<file path="src/rtl/div_pkg.sv">
// Shared types and constants for the sequential restoring divider.
package div_pkg;

  typedef enum logic [1:0] {IDLE, CALC, DONE} div_state_t;

  // Divide-by-zero quotient is all ones. The top slices this to its own width,
  // so operand widths up to DIV_MAX_W are supported.
  localparam int unsigned DIV_MAX_W = 1024;
  localparam logic [DIV_MAX_W-1:0] DIV_ZERO_Q = '1;

endpackage

</file>
<file path="src/rtl/div_step.sv">
// One restoring shift-and-subtract iteration: shift in a dividend bit, try the divisor.
module div_step #(
  parameter int n = 32
) (
  input  logic [n-1:0] i_rem,
  input  logic         i_msb,
  input  logic [n-1:0] i_div,
  output logic [n-1:0] o_rem,
  output logic         o_qbit
);

  logic [n:0] w_shift;
  logic [n:0] w_diff;

  assign w_shift = {i_rem, i_msb};
  assign w_diff  = w_shift - {1'b0, i_div};

  // rem < divisor holds between steps, so w_shift < 2*divisor. A successful
  // subtract therefore leaves bit n clear, and a failed one always sets it,
  // which makes bit n an exact n+1-bit borrow.
  assign o_qbit = ~w_diff[n];
  assign o_rem  = o_qbit ? w_diff[n-1:0] : w_shift[n-1:0];

endmodule

</file>
<file path="src/rtl/seq_divider.sv">
// Multi-cycle unsigned divider retiring one quotient bit per clock.
module seq_divider
  import div_pkg::*;
#(
  parameter int n = 32
) (
  input  logic         clk,
  input  logic         rst,
  input  logic         start,
  input  logic [n-1:0] a,
  input  logic [n-1:0] b,
  output logic         busy,
  output logic         done,
  output logic [n-1:0] q,
  output logic [n-1:0] r,
  output logic         div_by_zero
);

  localparam int CNT_W = $clog2(n + 1);
  localparam logic [CNT_W-1:0] LAST_CNT = CNT_W'(n - 1);

  div_state_t       r_state, w_state_nxt;
  logic [CNT_W-1:0] r_cnt;
  logic [n-1:0]     r_rem;
  logic [n-1:0]     r_dvd;
  logic [n-1:0]     r_div;
  logic [n-1:0]     r_q;
  logic [n-1:0]     r_r;
  logic             r_dbz;

  logic [n-1:0]     w_rem_nxt;
  logic             w_qbit;
  logic             w_accept;
  logic             w_last;

  div_step #(.n(n)) u_step (
    .i_rem  (r_rem),
    .i_msb  (r_dvd[n-1]),
    .i_div  (r_div),
    .o_rem  (w_rem_nxt),
    .o_qbit (w_qbit)
  );

  assign w_accept = start && (r_state != CALC);
  assign w_last   = (r_state == CALC) && (r_cnt == LAST_CNT);

  always_ff @(posedge clk or posedge rst) begin
    if (rst) r_state <= IDLE;
    else     r_state <= w_state_nxt;
  end

  always_comb begin
    w_state_nxt = IDLE;
    case (r_state)
      IDLE, DONE: begin
        if (start) w_state_nxt = (b == '0) ? DONE : CALC;
        else       w_state_nxt = IDLE;
      end
      CALC:    w_state_nxt = w_last ? DONE : CALC;
      default: w_state_nxt = IDLE;
    endcase
  end

  always_ff @(posedge clk or posedge rst) begin
    if (rst) begin
      r_cnt <= '0;
      r_rem <= '0;
      r_dvd <= '0;
      r_div <= '0;
      r_q   <= '0;
      r_r   <= '0;
      r_dbz <= 1'b0;
    end else if (w_accept) begin
      r_div <= b;
      if (b == '0) begin
        r_q   <= DIV_ZERO_Q[n-1:0];
        r_r   <= a;
        r_dbz <= 1'b1;
      end else begin
        r_rem <= '0;
        r_dvd <= a;
        r_cnt <= '0;
      end
    end else if (r_state == CALC) begin
      r_rem <= w_rem_nxt;
      r_dvd <= {r_dvd[n-2:0], w_qbit};
      r_cnt <= r_cnt + 1'b1;
      if (w_last) begin
        r_q   <= {r_dvd[n-2:0], w_qbit};
        r_r   <= w_rem_nxt;
        r_dbz <= 1'b0;
      end
    end
  end

  assign busy        = (r_state == CALC);
  assign done        = (r_state == DONE);
  assign q           = r_q;
  assign r           = r_r;
  assign div_by_zero = r_dbz;

endmodule
</file>
<file path="config.mk">
export PLATFORM = ihp-sg13g2
export DESIGN_NAME = seq_divider
export DESIGN_NICKNAME = d
export VERILOG_FILES = /design/src/rtl/div_pkg.sv /design/src/rtl/div_step.sv /design/src/rtl/seq_divider.sv
export SDC_FILE = /design/constraint.sdc
export NUM_CORES = 1
export LEC_CHECK = 0
export BUFFER_PORTS_ARGS = -buffer_cell sg13g2_buf_2
export CAP_MARGIN = 20
export CORE_MARGIN = 20
export CORE_UTILIZATION = 50
export CTS_CLUSTER_DIAMETER = 60
export DETAILED_ROUTE_END_ITERATION = 10
export GPL_TIMING_DRIVEN = 0
export PLACE_DENSITY_LB_ADDON = 0.1
export REMOVE_ABC_BUFFERS = 1
export SYNTH_ARGS = -nofsm -noshare
export SYNTH_HDL_FRONTEND = slang
export SYNTH_SLANG_ARGS = --single-unit
</file>
<file path="constraint.sdc">
create_clock -name clk -period 7.9 [get_ports clk]
set_input_delay 1.975 -clock clk [delete_from_list [all_inputs] [get_ports clk]]
set_output_delay 1.975 -clock clk [all_outputs]
set_load 0.02 [all_outputs]
</file>
<file path="ihp-sg13g2_excerpts/config.mk">
# Some lines of ihp-sg13g2/config.mk
# The design's config.mk overrides what is set with ?=.
export DONT_USE_CELLS += \
sg13g2_lgcp_1 \
sg13g2_sighold \
sg13g2_slgcp_1 \
sg13g2_dfrbp_2
export CORE_MARGIN ?= 17.5
export PLACE_DENSITY ?= 0.65
export MIN_ROUTING_LAYER    ?= Metal2
export MAX_ROUTING_LAYER    ?= Metal5
</file>
<file path="ihp-sg13g2_excerpts/tech.lef">
# Some lines of ihp-sg13g2/lef/sg13g2_tech.lef
LAYER Metal1
  TYPE ROUTING ;
  DIRECTION HORIZONTAL ;
  PITCH 0.42 ;
  WIDTH 0.16 ;
END Metal1
LAYER Metal2
  TYPE ROUTING ;
  DIRECTION VERTICAL ;
  PITCH 0.48 ;
  WIDTH 0.20 ;
END Metal2
LAYER Metal3
  TYPE ROUTING ;
  DIRECTION HORIZONTAL ;
  PITCH 0.42 ;
  WIDTH 0.20 ;
END Metal3
LAYER Metal4
  TYPE ROUTING ;
  DIRECTION VERTICAL ;
  PITCH 0.48 ;
  WIDTH 0.20 ;
END Metal4
LAYER Metal5
  TYPE ROUTING ;
  DIRECTION HORIZONTAL ;
  PITCH 0.42 ;
  WIDTH 0.20 ;
END Metal5
# Some lines of ihp-sg13g2/lef/sg13g2_stdcell.lef
SITE CoreSite
  CLASS CORE ;
  SIZE 0.48 BY 3.78 ;
END CoreSite
</file>
<file path="ihp-sg13g2_excerpts/setRC.tcl">
# Some lines of ihp-sg13g2/setRC.tcl
# kohm/um and pF/um, for estimates until the routed wires are extracted.
set_layer_rc -layer Metal2 -resistance 2.53519E-03 -capacitance 1.69121E-04
set_layer_rc -layer Metal3 -resistance 1.54329E-03 -capacitance 1.82832E-04
set_layer_rc -layer Metal4 -resistance 6.31424E-04 -capacitance 1.66454E-04
set_layer_rc -layer Metal5 -resistance 6.84051E-04 -capacitance 8.57431E-05
set_wire_rc -signal -resistance 2.07259E-03 -capacitance 1.73072E-04
set_wire_rc -clock -resistance 2.48603E-03 -capacitance 1.44812E-04
</file>
<file path="ihp-sg13g2_excerpts/cells.lib">
/* Excerpt of the cell library that the flow read, with its values unchanged. It holds, for a
   selection of cell families, the type with the most total area after synthesis of the first run.
   Some cells of the worst setup path after synthesis of the first run are included. Delay tables
   are given for some arcs of that path. Where several tables fit an arc's edges, the slowest sets
   its delay; tables that set no delay on this path are left out. Other cells, attributes and tables
   are omitted. */
/* ihp-sg13g2/lib/sg13g2_stdcell_typ_1p20V_25C.lib */
library (sg13g2_stdcell_typ_1p20V_25C) {
  delay_model : table_lookup;
  capacitive_load_unit (1,pf);
  leakage_power_unit : "1pW";
  time_unit : "1ns";
  voltage_unit : "1V";
  input_threshold_pct_fall : 50;
  input_threshold_pct_rise : 50;
  nom_temperature : 25;
  nom_voltage : 1.2;
  output_threshold_pct_fall : 50;
  output_threshold_pct_rise : 50;
  slew_lower_threshold_pct_fall : 20;
  slew_lower_threshold_pct_rise : 20;
  slew_upper_threshold_pct_fall : 80;
  slew_upper_threshold_pct_rise : 80;
  operating_conditions (sg13g2_stdcell_typ_1p20V_25C) {
    process : 1;
    temperature : 25;
    voltage : 1.2;
  }
  lu_table_template (TIMING_DELAY_7x7ds1) {
    variable_1 : input_net_transition;
    variable_2 : total_output_net_capacitance;
  }
  cell (sg13g2_a221oi_1) {
    area : 14.5152;
    pin (Y) {
      direction : "output";
      function : "!((A1*A2)+(B1*B2)+C1)";
      max_capacitance : 0.3;
      timing () {
        related_pin : "A2";
        timing_sense : negative_unate;
        timing_type : combinational;
        when : "(A1 * B1 * !B2 * !C1)";
        cell_rise (TIMING_DELAY_7x7ds1) {
          index_1 ("0.0186, 0.0966, 0.174, 0.3294, 0.6408, 1.263, 2.5074");
          index_2 ("0.001, 0.0234, 0.039, 0.0648, 0.108, 0.18, 0.3");
          values ( \
            "0.118621, 0.318279, 0.455509, 0.682144, 1.06126, 1.69295, 2.74547", \
            "0.148888, 0.349803, 0.48724, 0.714417, 1.09371, 1.72585, 2.77782", \
            "0.16945, 0.373222, 0.510878, 0.738071, 1.11769, 1.74922, 2.80309", \
            "0.200227, 0.415539, 0.554807, 0.782205, 1.16219, 1.79458, 2.84683", \
            "0.241427, 0.486626, 0.633852, 0.867223, 1.24912, 1.88153, 2.93511", \
            "0.2868, 0.592015, 0.759565, 1.01333, 1.41199, 2.05194, 3.10514", \
            "0.339234, 0.742133, 0.949066, 1.24206, 1.68704, 2.36914, 3.44898" \
          );
        }
      }
    }
    pin (A1) {
      direction : "input";
      capacitance : 0.00296655;
    }
    pin (A2) {
      direction : "input";
      capacitance : 0.00300247;
    }
    pin (B1) {
      direction : "input";
      capacitance : 0.00292453;
    }
    pin (B2) {
      direction : "input";
      capacitance : 0.00302059;
    }
    pin (C1) {
      direction : "input";
      capacitance : 0.0028559;
    }
  }
  cell (sg13g2_buf_1) {
    area : 7.2576;
    pin (X) {
      direction : "output";
      function : "A";
      max_capacitance : 0.3;
      timing () {
        related_pin : "A";
        timing_sense : positive_unate;
        timing_type : combinational;
        cell_fall (TIMING_DELAY_7x7ds1) {
          index_1 ("0.0186, 0.0966, 0.174, 0.3294, 0.6408, 1.263, 2.5074");
          index_2 ("0.001, 0.0234, 0.039, 0.0648, 0.108, 0.18, 0.3");
          values ( \
            "0.0526983, 0.107891, 0.142774, 0.200168, 0.296146, 0.455843, 0.722237", \
            "0.0854813, 0.142136, 0.177085, 0.234525, 0.330515, 0.491617, 0.756459", \
            "0.105421, 0.163464, 0.198522, 0.256115, 0.352066, 0.511884, 0.778005", \
            "0.132725, 0.194589, 0.229552, 0.287209, 0.383192, 0.54323, 0.809102", \
            "0.16867, 0.237272, 0.27227, 0.32979, 0.425438, 0.585066, 0.851331", \
            "0.212305, 0.292907, 0.329177, 0.387075, 0.482603, 0.641712, 0.908017", \
            "0.262584, 0.362418, 0.402889, 0.463657, 0.559591, 0.719389, 0.985341" \
          );
        }
      }
    }
    pin (A) {
      direction : "input";
      capacitance : 0.00226339;
    }
  }
  cell (sg13g2_dfrbpq_1) {
    area : 48.9888;
    cell_leakage_power : 510.516;
    pin (Q) {
      direction : "output";
      function : "IQ";
      max_capacitance : 0.3;
    }
    pin (CLK) {
      direction : "input";
      capacitance : 0.00276968;
    }
    pin (D) {
      direction : "input";
      capacitance : 0.00141962;
    }
    pin (RESET_B) {
      direction : "input";
      capacitance : 0.00508666;
    }
    ff (IQ,IQN) {
      clear : "RESET_B'";
      clocked_on : "CLK";
      next_state : "D";
    }
  }
  cell (sg13g2_inv_1) {
    area : 5.4432;
    cell_leakage_power : 63.0032;
    pin (Y) {
      direction : "output";
      function : "!(A)";
      max_capacitance : 0.3;
    }
    pin (A) {
      direction : "input";
      capacitance : 0.00286745;
    }
  }
  cell (sg13g2_nand2_1) {
    area : 7.2576;
    cell_leakage_power : 81.2456;
    pin (Y) {
      direction : "output";
      function : "!(A*B)";
      max_capacitance : 0.3;
    }
    pin (A) {
      direction : "input";
      capacitance : 0.00288593;
    }
    pin (B) {
      direction : "input";
      capacitance : 0.00297812;
    }
  }
  cell (sg13g2_o21ai_1) {
    area : 9.072;
    cell_leakage_power : 126.64;
    pin (Y) {
      direction : "output";
      function : "!((A1+A2)*B1)";
      max_capacitance : 0.3;
    }
    pin (A1) {
      direction : "input";
      capacitance : 0.00337155;
    }
    pin (A2) {
      direction : "input";
      capacitance : 0.0033406;
    }
    pin (B1) {
      direction : "input";
      capacitance : 0.00320963;
    }
  }
  cell (sg13g2_xnor2_1) {
    area : 14.5152;
    cell_leakage_power : 194.767;
    pin (Y) {
      direction : "output";
      function : "!(A^B)";
      max_capacitance : 0.3;
    }
    pin (A) {
      direction : "input";
      capacitance : 0.00562179;
    }
    pin (B) {
      direction : "input";
      capacitance : 0.00508831;
    }
  }
}
</file>
The excerpt's cells in the synthesized netlist of the first run
Instances and area
  dfrbpq_1: count 169, area 8279.1 um^2
  o21ai_1: count 156, area 1415.2 um^2
  nand2_1: count 127, area 921.7 um^2
  xnor2_1: count 45, area 653.2 um^2
  inv_1: count 115, area 626.0 um^2
  buf_1: count 67, area 486.3 um^2
  a221oi_1: count 28, area 406.4 um^2
  other types (31): count 401, area 4271.4 um^2
  total: count 1108, area 17059.3 um^2

Cell delays on the worst setup path before layout of the first run
Ideal clock, no wire load.
Start of the path
  path type: in2reg
  input arrival: 1.9750 ns
Arc by arc
  nor4_1: arc A -> Y, transitions fall -> rise, input transition 0.0000 ns, load capacitance 0.0031 pF, cell delay 0.1351 ns
  nand4_1: arc D -> Y, transitions rise -> fall, input transition 0.1148 ns, load capacitance 0.0031 pF, cell delay 0.1298 ns
  nor2_1: arc A -> Y, transitions fall -> rise, input transition 0.0857 ns, load capacitance 0.0064 pF, cell delay 0.0953 ns
  inv_1: arc A -> Y, transitions rise -> fall, input transition 0.0816 ns, load capacitance 0.0179 pF, cell delay 0.0911 ns
  nor2_1: arc B -> Y, transitions fall -> rise, input transition 0.0706 ns, load capacitance 0.0280 pF, cell delay 0.2180 ns
  nor2_1: arc B -> Y, transitions rise -> fall, input transition 0.2453 ns, load capacitance 0.0022 pF, cell delay 0.0675 ns
  buf_1: arc A -> X, transitions fall -> fall, input transition 0.0512 ns, load capacitance 0.0171 pF, cell delay 0.1066 ns
  buf_1: arc A -> X, transitions fall -> fall, input transition 0.0619 ns, load capacitance 0.0254 pF, cell delay 0.1314 ns
  buf_1: arc A -> X, transitions fall -> fall, input transition 0.0861 ns, load capacitance 0.0296 pF, cell delay 0.1514 ns
  a221oi_1: arc A2 -> Y, transitions fall -> rise, input transition 0.0986 ns, load capacitance 0.0014 pF, cell delay 0.1531 ns
At the end point
  arrival time: 3.2542 ns
  required time: 7.7610 ns
  setup slack: 4.5068 ns

==> impl_metrics.yaml, run 1 <==
place:
  place_hpwl_um: 31000
  place_congestion: 0.533
  pre_cts_ws_ns: 3.06
  port_buffers: 133
cells_and_area:
  area_growth_pct: 16.3
  antenna_cells: 0
  layout-drive-gt1-share_pct: 14.4
  nNetsFinal: 1384
  fin_util_pct: 59.3
timing:
  drv_fanout: 1
  hold-worst-slack_ns: 0.281
  relSlewSlack_pct: 76.7
  rsz0062_at_grt: "false"
  tightest_slew_ns: 0.583
  hold_viol_final: 0
  setup_tns_ns: 0
  fin_ws_ns: 3.63
  final-setup-viol-count: 0
  drv_slew: 0
  fin_skew_ns: 0.00901
  fin_crit_sh_pct: 54.1
  min_period_ns: 4.27
  fmaxAchievable_ghz: 0.234
min_path:
  hp-class: "reg2reg"
worst_setup_path:
  cp-end-kind: "register"
  path_buf_inv: 8
  path_cells: "buf_2 > nor4_1 > nand4_1 > nor2_1 > inv_1 > nor2_1 > buf_1 > nor2_1 > buf_1 > buf_1 > buf_1 > buf_1 > buf_1 > and2_1 > or4_1"
  crit_family: "simple AND/OR/NAND/NOR gates"
  worst_ep_arrival_time_ns: 4.53
  crit_type: "in2reg"
  cpMostUsedCell: "buf_1"
  cp-start-kind: "input port"
  cp_max_fo: 8
  max_stage_delay_ns: 0.32
  required_ns: 8.16
  slowest_stage: "nor4_1"
power:
  p_leak_uw: 0.969
  power_density_nw_per_um2: 235
  ir_drop_v: 0.00942
  finalPower_uw: 4660
floorplan:
  fp-row-count: 48
  io_pins: 134
  coreArea_sq_um: 33400
  start_util_pct: 51.0
  fp.dieH_um: 225
  die_x_um: 225
  die-area_sq_um: 50500
  n_tap_cell: 0
yosys:
  synth_top_area_share_pct: 48.5
  synthDistinctLibCells: 38
  yosys_warnings: 1
  ys_top_cells_by_area: "dfrbpq_1 49%, o21ai_1 8.3%, nand2_1 5.4%"
  synth_seq_cells: 169
  synth_cells: 1108
  avgSynthCellArea_sq_um: 15.4
  synth_area_sq_um: 17100
  ys_seq_area_share_pct: 48.5
  synth_top_area_cell: "dfrbpq_1"
  ys.flop_type: "dfrbpq_1"
clock_tree:
  cts_tree: "done"
  cts.repair.resized: 0
  clkTransAtPathRegs_ns: 0.03
  cts_setup_buffers: 0
  cts_buffers: 49
  cts_hold_buf: 0
  cts_num_sinks: 169
  root_buffer: "buf_8"
  cts_htree_levels: 5
  cts_max_path_buffers: 3
  clk_latency_ns: 0.37
global_route:
  grt_pass1_vias: 8604
  grtUsageTotal_pct: 10.3
  grt_max_degree: 17
  antenna_found_initial: 0
  grt_pass1_wl_um: 60400
  overflow: 0
drt:
  wl_metal4_um: 1590
  drt_wl_total_um: 39500
  vias_per_cell: 6.33
  dr_total_vias: 8381
  ant_nets: 0
  post_drt_wl_per_cell_um: 29.8
  wl_metal3_um: 17400
  drtPass1Iterations: 5
  wl_metal2_um: 20500
  drc: 0
  drt_iter0_markers: 454
flow_run:
  drv_cap: 0
outcome:
  failed_checks: "fanout limit"
  status: "finished, violations left"
worst reg2reg max path, stage by stage (launching register included):
cell and delay (ns):
dfrbpq_1 0.18, nand2b_1 0.07, buf_1 0.14, buf_1 0.20, buf_1 0.24, nand2_1 0.21
buf_1 0.20, buf_1 0.21, nor2_1 0.14, buf_1 0.21, nor2_1 0.06, buf_1 0.20
buf_1 0.17, buf_1 0.14, buf_1 0.12, buf_1 0.14, and2_1 0.11, or4_1 0.19
cell usage after synthesis (5+ instances only):
library cell / n
a22oi_1: 41
buf_8: 5
dfrbpq_1: 169
buf_1: 67
mux2_1: 23
o21ai_1: 156
nor2b_1: 29
xnor2_1: 45
a221oi_1: 28
a21o_1: 10
nand3_1: 9
nor3_1: 34
nand4_1: 21
a21oi_1: 36
nor4_1: 23
and2_1: 16
buf_2: 10
nand2b_1: 40
nor2_1: 56
xor2_1: 20
inv_1: 115
nand2_1: 127
sequential cells by signal, indices dropped and copies added, names as in the netlist:
signal and cells:
r_div 32, r_cnt 6, r_rem 32, r_state 2
r 32, q 32, div_by_zero 1, r_dvd 32
metal layers:
| metal | GRT usage (%) | part of all wire, % | up-vias |
|---|---|---|---|
| Metal5 | 0 | 0 | - |
| Metal4 | 0.311 | 4.0 | 0 |
| Metal3 | 16.2 | 44 | 192 |
| Metal2 | 25.9 | 52 | 3887 |
| Metal1 | - | - | 4302 |
final cells by class:
type / count / area, sq um
Clock inverter: 9 / 49.0
Fill cell: 1795 / 13600
Inverter: 115 / 626
Timing Repair Buffer: 245 / 2020
Clock buffer: 49 / 1500
Sequential cell: 169 / 8280
Multi-Input combinational cell: 737 / 7360
worst paths after layout:
kind                                      start              endpoint  slack [ns]  depth (start not counted)
setup / recovery                           b[0]     r[10]$_DFFE_PP0P_        3.63                         15
hold / removal                 q[9]$_DFFE_PP0P_      q[9]$_DFFE_PP0P_        0.28                          2
setup reg to reg           r_state[1]$_DFF_PP0_     r[10]$_DFFE_PP0P_        4.83                         17
hold reg to reg                q[9]$_DFFE_PP0P_      q[9]$_DFFE_PP0P_        0.28                          2
max in group asynchronous                   rst      q[9]$_DFFE_PP0P_        5.09                          7
min in group asynchronous                   rst  r_cnt[5]$_DFFE_PP0P_        2.13                          4
cell usage in the layout (no fill, tap or decap), types with 2 or more instances in the layout:
cell type    n
a21o_1      10
a21oi_1     36
a221oi_1    28
a22oi_1     41
and2_1      16
and4_1       3
buf_1      112
buf_16      16
buf_2      133
buf_8       33
dfrbpq_1   169
inv_1      124
mux2_1      23
nand2_1    127
nand2b_1    40
nand3_1      9
nand4_1     21
nor2_1      56
nor2b_1     29
nor2b_2      2
nor3_1      34
nor4_1      23
o21ai_1    156
or2_1        4
or4_1        4
xnor2_1     45
xor2_1      20
through the flow:
step,cell area (sq um),instances
final,19800,1324
after CTS,19800,1324
after detailed placement,18300,1266
after global placement,17500,1154
after global routing,19800,1324
after floorplan,16300,1021
where the power goes:
part | total [uW] | internal (uW) | switching [uW]
Combinational | 1860 | 759 | 1100
Clock | 894 | 604 | 289
Sequential | 1910 | 1710 | 202
cells by family after synthesis:
family / count (synthesis) / synth area share, %
muxes: 23 / 2.45
DFF: 169 / 48.5
buffers and inverters: 202 / 8.35
AOI/OAI and AO/OA: 271 / 15.9
and+or+nand+nor: 378 / 19.2
xor gates and xnor gates: 65 / 5.53
No activity file was read; power rests on OpenSTA's default activity.
==> inputs of run 2 (changes only) <==
clock period = 3.4 ns   (was 7.9 ns; I/O delays follow)
==> run 2 against run 1 <==
Net effect:
- the flow still finishes with violations (fanout limit)
- cell count unchanged
- die area unchanged
- non-clock buffer count unchanged
- clock power up 130%
- global-route usage unchanged
- sequential power up 130%
- core utilization about the same
- power up 130%
- largest cell class unchanged
- largest power group unchanged
==> impl_metrics.yaml, run 2 (synthesis gave the netlist of run 1 again) <==
drt:
  drc: 0
  ant_nets: 0
  drtPass1Iterations: 5
  post_drt_wl_per_cell_um: 29.9
  vias_per_cell: 6.33
  drt_wl_total_um: 39500
  dr_total_vias: 8382
  drt_iter0_markers: 424
global_route:
  grt_max_degree: 17
  grt_pass1_wl_um: 60400
  antenna_found_initial: 0
  grt_pass1_vias: 8604
  overflow: 0
  grtUsageTotal_pct: 10.3
cells_and_area:
  mostFrequentLayoutCells: "169 x dfrbpq_1, 156 x o21ai_1, 133 x buf_2, 127 x nand2_1, 124 x inv_1"
  final_common_cell: "dfrbpq_1"
  area_growth_pct: 16.3
  nNetsFinal: 1384
  fin_util_pct: 59.3
  area.sequential_sq_um: 8280
  layout-drive-gt1-share_pct: 14.5
  multi_input_area_sq_um: 7370
  fin_area_sq_um: 19800
  fillers: 1794
  antenna_cells: 0
timing:
  drv_fanout: 1
  hold_viol_final: 0
  fin_ws_ns: 0.330
  rsz0062_at_grt: "false"
  hold-worst-slack_ns: 0.281
  min_period_ns: 3.07
  fin_skew_ns: 0.00917
  final-setup-viol-count: 0
  relSlewSlack_pct: 76.5
  fmaxAchievable_ghz: 0.326
  setup_tns_ns: 0
  tightest_slew_ns: 0.588
  drv_slew: 0
  fin_crit_sh_pct: 90.3
floorplan:
  io_pins: 134
  fp.dieH_um: 225
  die_x_um: 225
  start_util_pct: 51.0
  n_tap_cell: 0
  coreArea_sq_um: 33400
  fp-row-count: 48
  die-area_sq_um: 50500
clock_tree:
  clkTransAtPathRegs_ns: 0.03
  cts_buffers: 49
  cts_htree_levels: 5
  cts_max_path_buffers: 3
  root_buffer: "buf_8"
  cts_hold_buf: 0
  cts_tree: "done"
  cts_num_sinks: 169
  clk_latency_ns: 0.37
outcome:
  status: "finished, violations left"
  failed_checks: "fanout limit"
power:
  power_density_nw_per_um2: 546
  ir_drop_v: 0.0218
  p_leak_uw: 0.968
place:
  place_congestion: 0.533
  pre_cts_ws_ns: -0.320
  port_buffers: 133
  placed_area_sq_um: 18300
  place_hpwl_um: 31000
worst_setup_path:
  worst_ep_arrival_time_ns: 3.33
  cp_max_fo: 8
  cp-end-kind: "register"
  reg2reg_to: "r[10]$_DFFE_PP0P_"
  crit_type: "reg2reg"
  worst_r2r_startpoint: "r_state[1]$_DFF_PP0_"
  r2r_cells: 17
  required_ns: 3.66
  reg2reg_slack_ns: 0.33
  cp-start-kind: "register"
min_path:
  hp-class: "reg2reg"
  min_path_cells: 2
  hold_start: "q[9]$_DFFE_PP0P_"
  min_to: "q[9]$_DFFE_PP0P_"
flow_run:
  drv_cap: 0
[run 2: how the worst max path moves through the flow]
stage	slack, ns	startpoint	depth (start not counted)	to
CTS	0.05	b[0]	15	r[10]$_DFFE_PP0P_
detailed placement	-0.32	b[0]	15	r[10]$_DFFE_PP0P_
finish	0.33	r_state[1]$_DFF_PP0_	17	r[10]$_DFFE_PP0P_
floorplan	-1.46	r_state[1]$_DFF_PP0_	5	r[10]$_DFFE_PP0P_
global route	0.01	b[0]	15	r[10]$_DFFE_PP0P_
global placement	-5.18	r_state[0]$_DFF_PP0_	5	r[28]$_DFFE_PP0P_
[run 2: where the power goes]
| part | internal [uW] | switching (uW) |
|---|---|---|
| Combinational | 1760 | 2560 |
| Sequential | 3960 | 473 |
| Clock | 1400 | 674 |
| Total | 7130 | 3710 |
[run 2: critical path, stage by stage, from the launching register on]
cell and delay [ns]:
dfrbpq_1 0.18, nand2b_1 0.07, buf_1 0.14, buf_1 0.20
buf_1 0.24, nand2_1 0.21, buf_1 0.21, buf_1 0.21
nor2_1 0.14, buf_1 0.21, nor2_1 0.06, buf_1 0.20
buf_1 0.17, buf_1 0.14, buf_1 0.12, buf_1 0.14
and2_1 0.11, or4_1 0.19
[run 2: stage by stage]
stage,total power (uW),instances
floorplan,7400,1021
global placement,8610,1154
finish,10800,1324
global route,11500,1324
detailed placement,8750,1266
CTS,10900,1324
[run 2: cell type report]
class,count,share of cell area [%]
sequential,169,41.7
multi-input combinational,737,37.1
inverter,115,3.15
clock buffer,49,7.58
clock inverter,9,0.247
timing repair buffer,245,10.2
[run 2: timing repair]
action	in CTS	in global routing
endpoints found under the setup margin	0	6
setup buffers	0	0
resized for setup	0	1
[run 2: metal layers]
layer | vias up | wire length (um) | GRT usage (%)
Metal1 | 4306 | - | -
Metal2 | 3901 | 20700 | 25.9
Metal3 | 175 | 17400 | 16.2
Metal4 | 0 | 1400 | 0.311
Metal5 | - | 0 | 0
==> inputs of run 3 (changes only) <==
SYNTH_HIERARCHICAL = 1   (was default)
==> run 3 against run 2 <==
Net effect:
- the run still ends with fanout limit unresolved
- sequential power decreased by 15%
- die area grew 31%
- worst setup slack got worse by 0.15 ns
- global-route usage increased by 2.3 points
- count of clock-buffer cells in the layout unchanged
- cell count is 52% higher
- synthesized cell count is 55% higher
- first-iteration DRC count rose to 2.8 times the previous value
- core utilization is 1.4 points lower
- routed wire length up 63%
- register-to-register slack worse by 0.15 ns
- clock skew increased by 0.0033 ns
==> impl_metrics.yaml, run 3 <==
clock_tree:
  cts_htree_levels: 5
  cts_max_path_buffers: 3
  cts_buffers: 49
  clk_latency_ns: 0.38
  root_buffer: "buf_8"
  cts_num_sinks: 169
  clkTransAtPathRegs_ns: 0.03
  cts_hold_buf: 0
  cts_tree: "done"
cells_and_area:
  layout-drive-gt1-share_pct: 11.2
  area_growth_pct: 12.9
  fillers: 2624
  fin_area_sq_um: 26600
  fin_cells: 2007
  fin_util_pct: 58.0
  antenna_cells: 0
  mostFrequentLayoutCells: "268 x buf_1, 179 x nor2_1, 168 x dfrbpq_1, 155 x nand2_1, 142 x buf_2"
  final_common_cell: "buf_1"
  nNetsFinal: 2067
floorplan:
  io_pins: 134
  fp-row-count: 56
  coreArea_sq_um: 45800
  die_x_um: 257
  fp.dieH_um: 257
  n_tap_cell: 0
  die-area_sq_um: 66000
  start_util_pct: 51.3
drt:
  vias_per_cell: 7.13
  drt_iter0_markers: 1180
  wl_metal4_um: 4430
  wl_metal2_um: 31000
  post_drt_wl_per_cell_um: 32.0
  wl_metal3_um: 28800
  dr_total_vias: 14300
  drtPass1Iterations: 4
  drc: 0
  ant_nets: 0
  drt_wl_total_um: 64300
worst_setup_path:
  path_cells: "buf_2 > nor2b_1 > or2_2 > a22oi_1 > a221oi_1 > buf_2 > or4_1 > a21o_2 > a221oi_1 > or3_2 > a21oi_2 > buf_4 > nor2_2 > buf_2 > buf_2 > buf_4 > mux2_1 > or4_1 > inv_1 > a221oi_1"
  cpMostUsedCell: "buf_2"
  slowest_stage: "or4_1"
  max_stage_delay_ns: 0.28
  worst_ep_arrival_time_ns: 3.46
  required_ns: 3.64
  path_buf_inv: 7
  crit_type: "reg2reg"
  crit_family: "simple AND/OR/NAND/NOR gates"
  cp-end-kind: "register"
  cp-start-kind: "register"
  cp_max_fo: 8
yosys:
  synth_top_area_share_pct: 35.2
  synth_seq_cells: 169
  ys_top_cells_by_area: "dfrbpq_1 35%, nor2_1 5.6%, mux2_1 4.9%"
  ys.flop_type: "dfrbpq_1"
  synth_area_sq_um: 23500
  synth_top_area_cell: "dfrbpq_1"
  yosys_warnings: 4
  synth_cells: 1715
  avgSynthCellArea_sq_um: 13.7
  ys_seq_area_share_pct: 35.2
  synthDistinctLibCells: 41
  synth.most_common_cell: "nor2_1"
  synth_top_cells_by_count: "180 x nor2_1, 169 x dfrbpq_1, 155 x nand2_1, 120 x buf_1, 117 x o21ai_1"
global_route:
  grt_use_metal4_pct: 0.616
  grt_pass1_wl_um: 97400
  grtUsagemetal2_pct: 31.2
  grtUsagemetal3_pct: 19.9
  overflow: 0
  grt.busiest_layer: "Metal2"
  antenna_found_initial: 0
  grtUsageTotal_pct: 12.6
  grt_max_degree: 17
  grt_pass1_vias: 13800
place:
  placed_area_sq_um: 24800
  post-place-cells: 1935
  pre_cts_ws_ns: -0.265
  place_congestion: 0.531
  port_buffers: 133
  place_hpwl_um: 49800
timing:
  final-setup-viol-count: 0
  hold_viol_final: 0
  rsz0062_at_grt: "false"
  fmaxAchievable_ghz: 0.311
  drv_slew: 0
  hold-worst-slack_ns: 0.288
  fin_ws_ns: 0.179
  min_period_ns: 3.22
  relSlewSlack_pct: 87.3
  tightest_slew_ns: 0.318
  drv_fanout: 1
  fin_skew_ns: 0.0124
  fin_crit_sh_pct: 94.7
outcome:
  failed_checks: "fanout limit"
  status: "finished, violations left"
flow_run:
  drv_cap: 0
power:
  ir_drop_v: 0.0243
  power_density_nw_per_um2: 430
  p_leak_uw: 1.33
min_path:
  hp-class: "reg2reg"
-- run 3: cell types whose count changed after synthesis, sizes merged, moves of 23 or more --
| cell | change |
|---|---|
| inv | -23 |
| mux2 | +40 |
| nand4 | +72 |
| a221oi | +32 |
| buf | +97 |
| nor3 | +42 |
| and3 | +40 |
| a21oi | +66 |
| nor4 | +53 |
| xnor2 | -28 |
| nand2 | +28 |
| o21ai | -39 |
| nand3 | +79 |
| nor2 | +126 |
-- run 3: power by group --
group	switching, uW	internal, uW	total, uW
Sequential	359	3410	3770
Clock	713	1400	2120
Combinational	3410	2130	5530
-- run 3: worst paths after layout --
check / from / to / slack [ns] / cells after the start
max in group asynchronous: rst / r_dvd[18]$_DFFE_PP0P_ / 1.53 / 7
min in group asynchronous: rst / q[7]$_DFFE_PP0P_ / 1.09 / 4
max: r_rem[1]$_DFFE_PP0P_ / r[12]$_DFFE_PP0P_ / 0.18 / 20
min: div_by_zero$_DFFE_PP0P_ / div_by_zero$_DFFE_PP0P_ / 0.29 / 2
max reg2reg: r_rem[1]$_DFFE_PP0P_ / r[12]$_DFFE_PP0P_ / 0.18 / 20
min reg2reg: div_by_zero$_DFFE_PP0P_ / div_by_zero$_DFFE_PP0P_ / 0.29 / 2
-- run 3: cell families after synthesis --
group	Yosys count	share of synthesized area [%]
AOI/OAI and AO/OA	338	15.0
xor gates and xnor gates	29	1.79
buffers and inverters	276	10.2
DFF	169	35.2
muxes	64	5.02
and+or+nand+nor	839	32.8
-- run 3: repair_timing --
action,in CTS,in global routing
pin swaps,8,7
setup endpoints to repair,35,54
gates resized for setup,5,11
setup buffers,8,7
-- run 3: cell type report --
class,instances,area [sq um],area share [%]
Clock buffer,49,1500,5.66
Clock inverter,9,49.0,0.184
Inverter,92,508,1.91
Multi-Input combinational cell,1270,12900,48.5
Sequential cell,169,8280,31.2
Timing Repair Buffer,418,3350,12.6
-- run 3: stage by stage --
step / total power, uW / setup TNS [ns]
2_1_floorplan: 7350 / -360.06
3_3_place_gp: 8700 / -1140.78
3_5_place_dp: 9010 / -3.24
4_1_cts: 11300 / 0
5_1_grt: 12100 / 0
6_report: 11400 / 0
-- run 3: layer usage --
layer	part of all wire, %	up-vias
Metal1	-	6856
Metal2	48	6793
Metal3	45	657
Metal4	6.9	11
Metal5	0.12	-
-- run 3: worst min-delay path: stages, from the launching register on --
cell and delay, ns:
dfrbpq_1 0.17, inv_1 0.03, a21oi_1 0.05
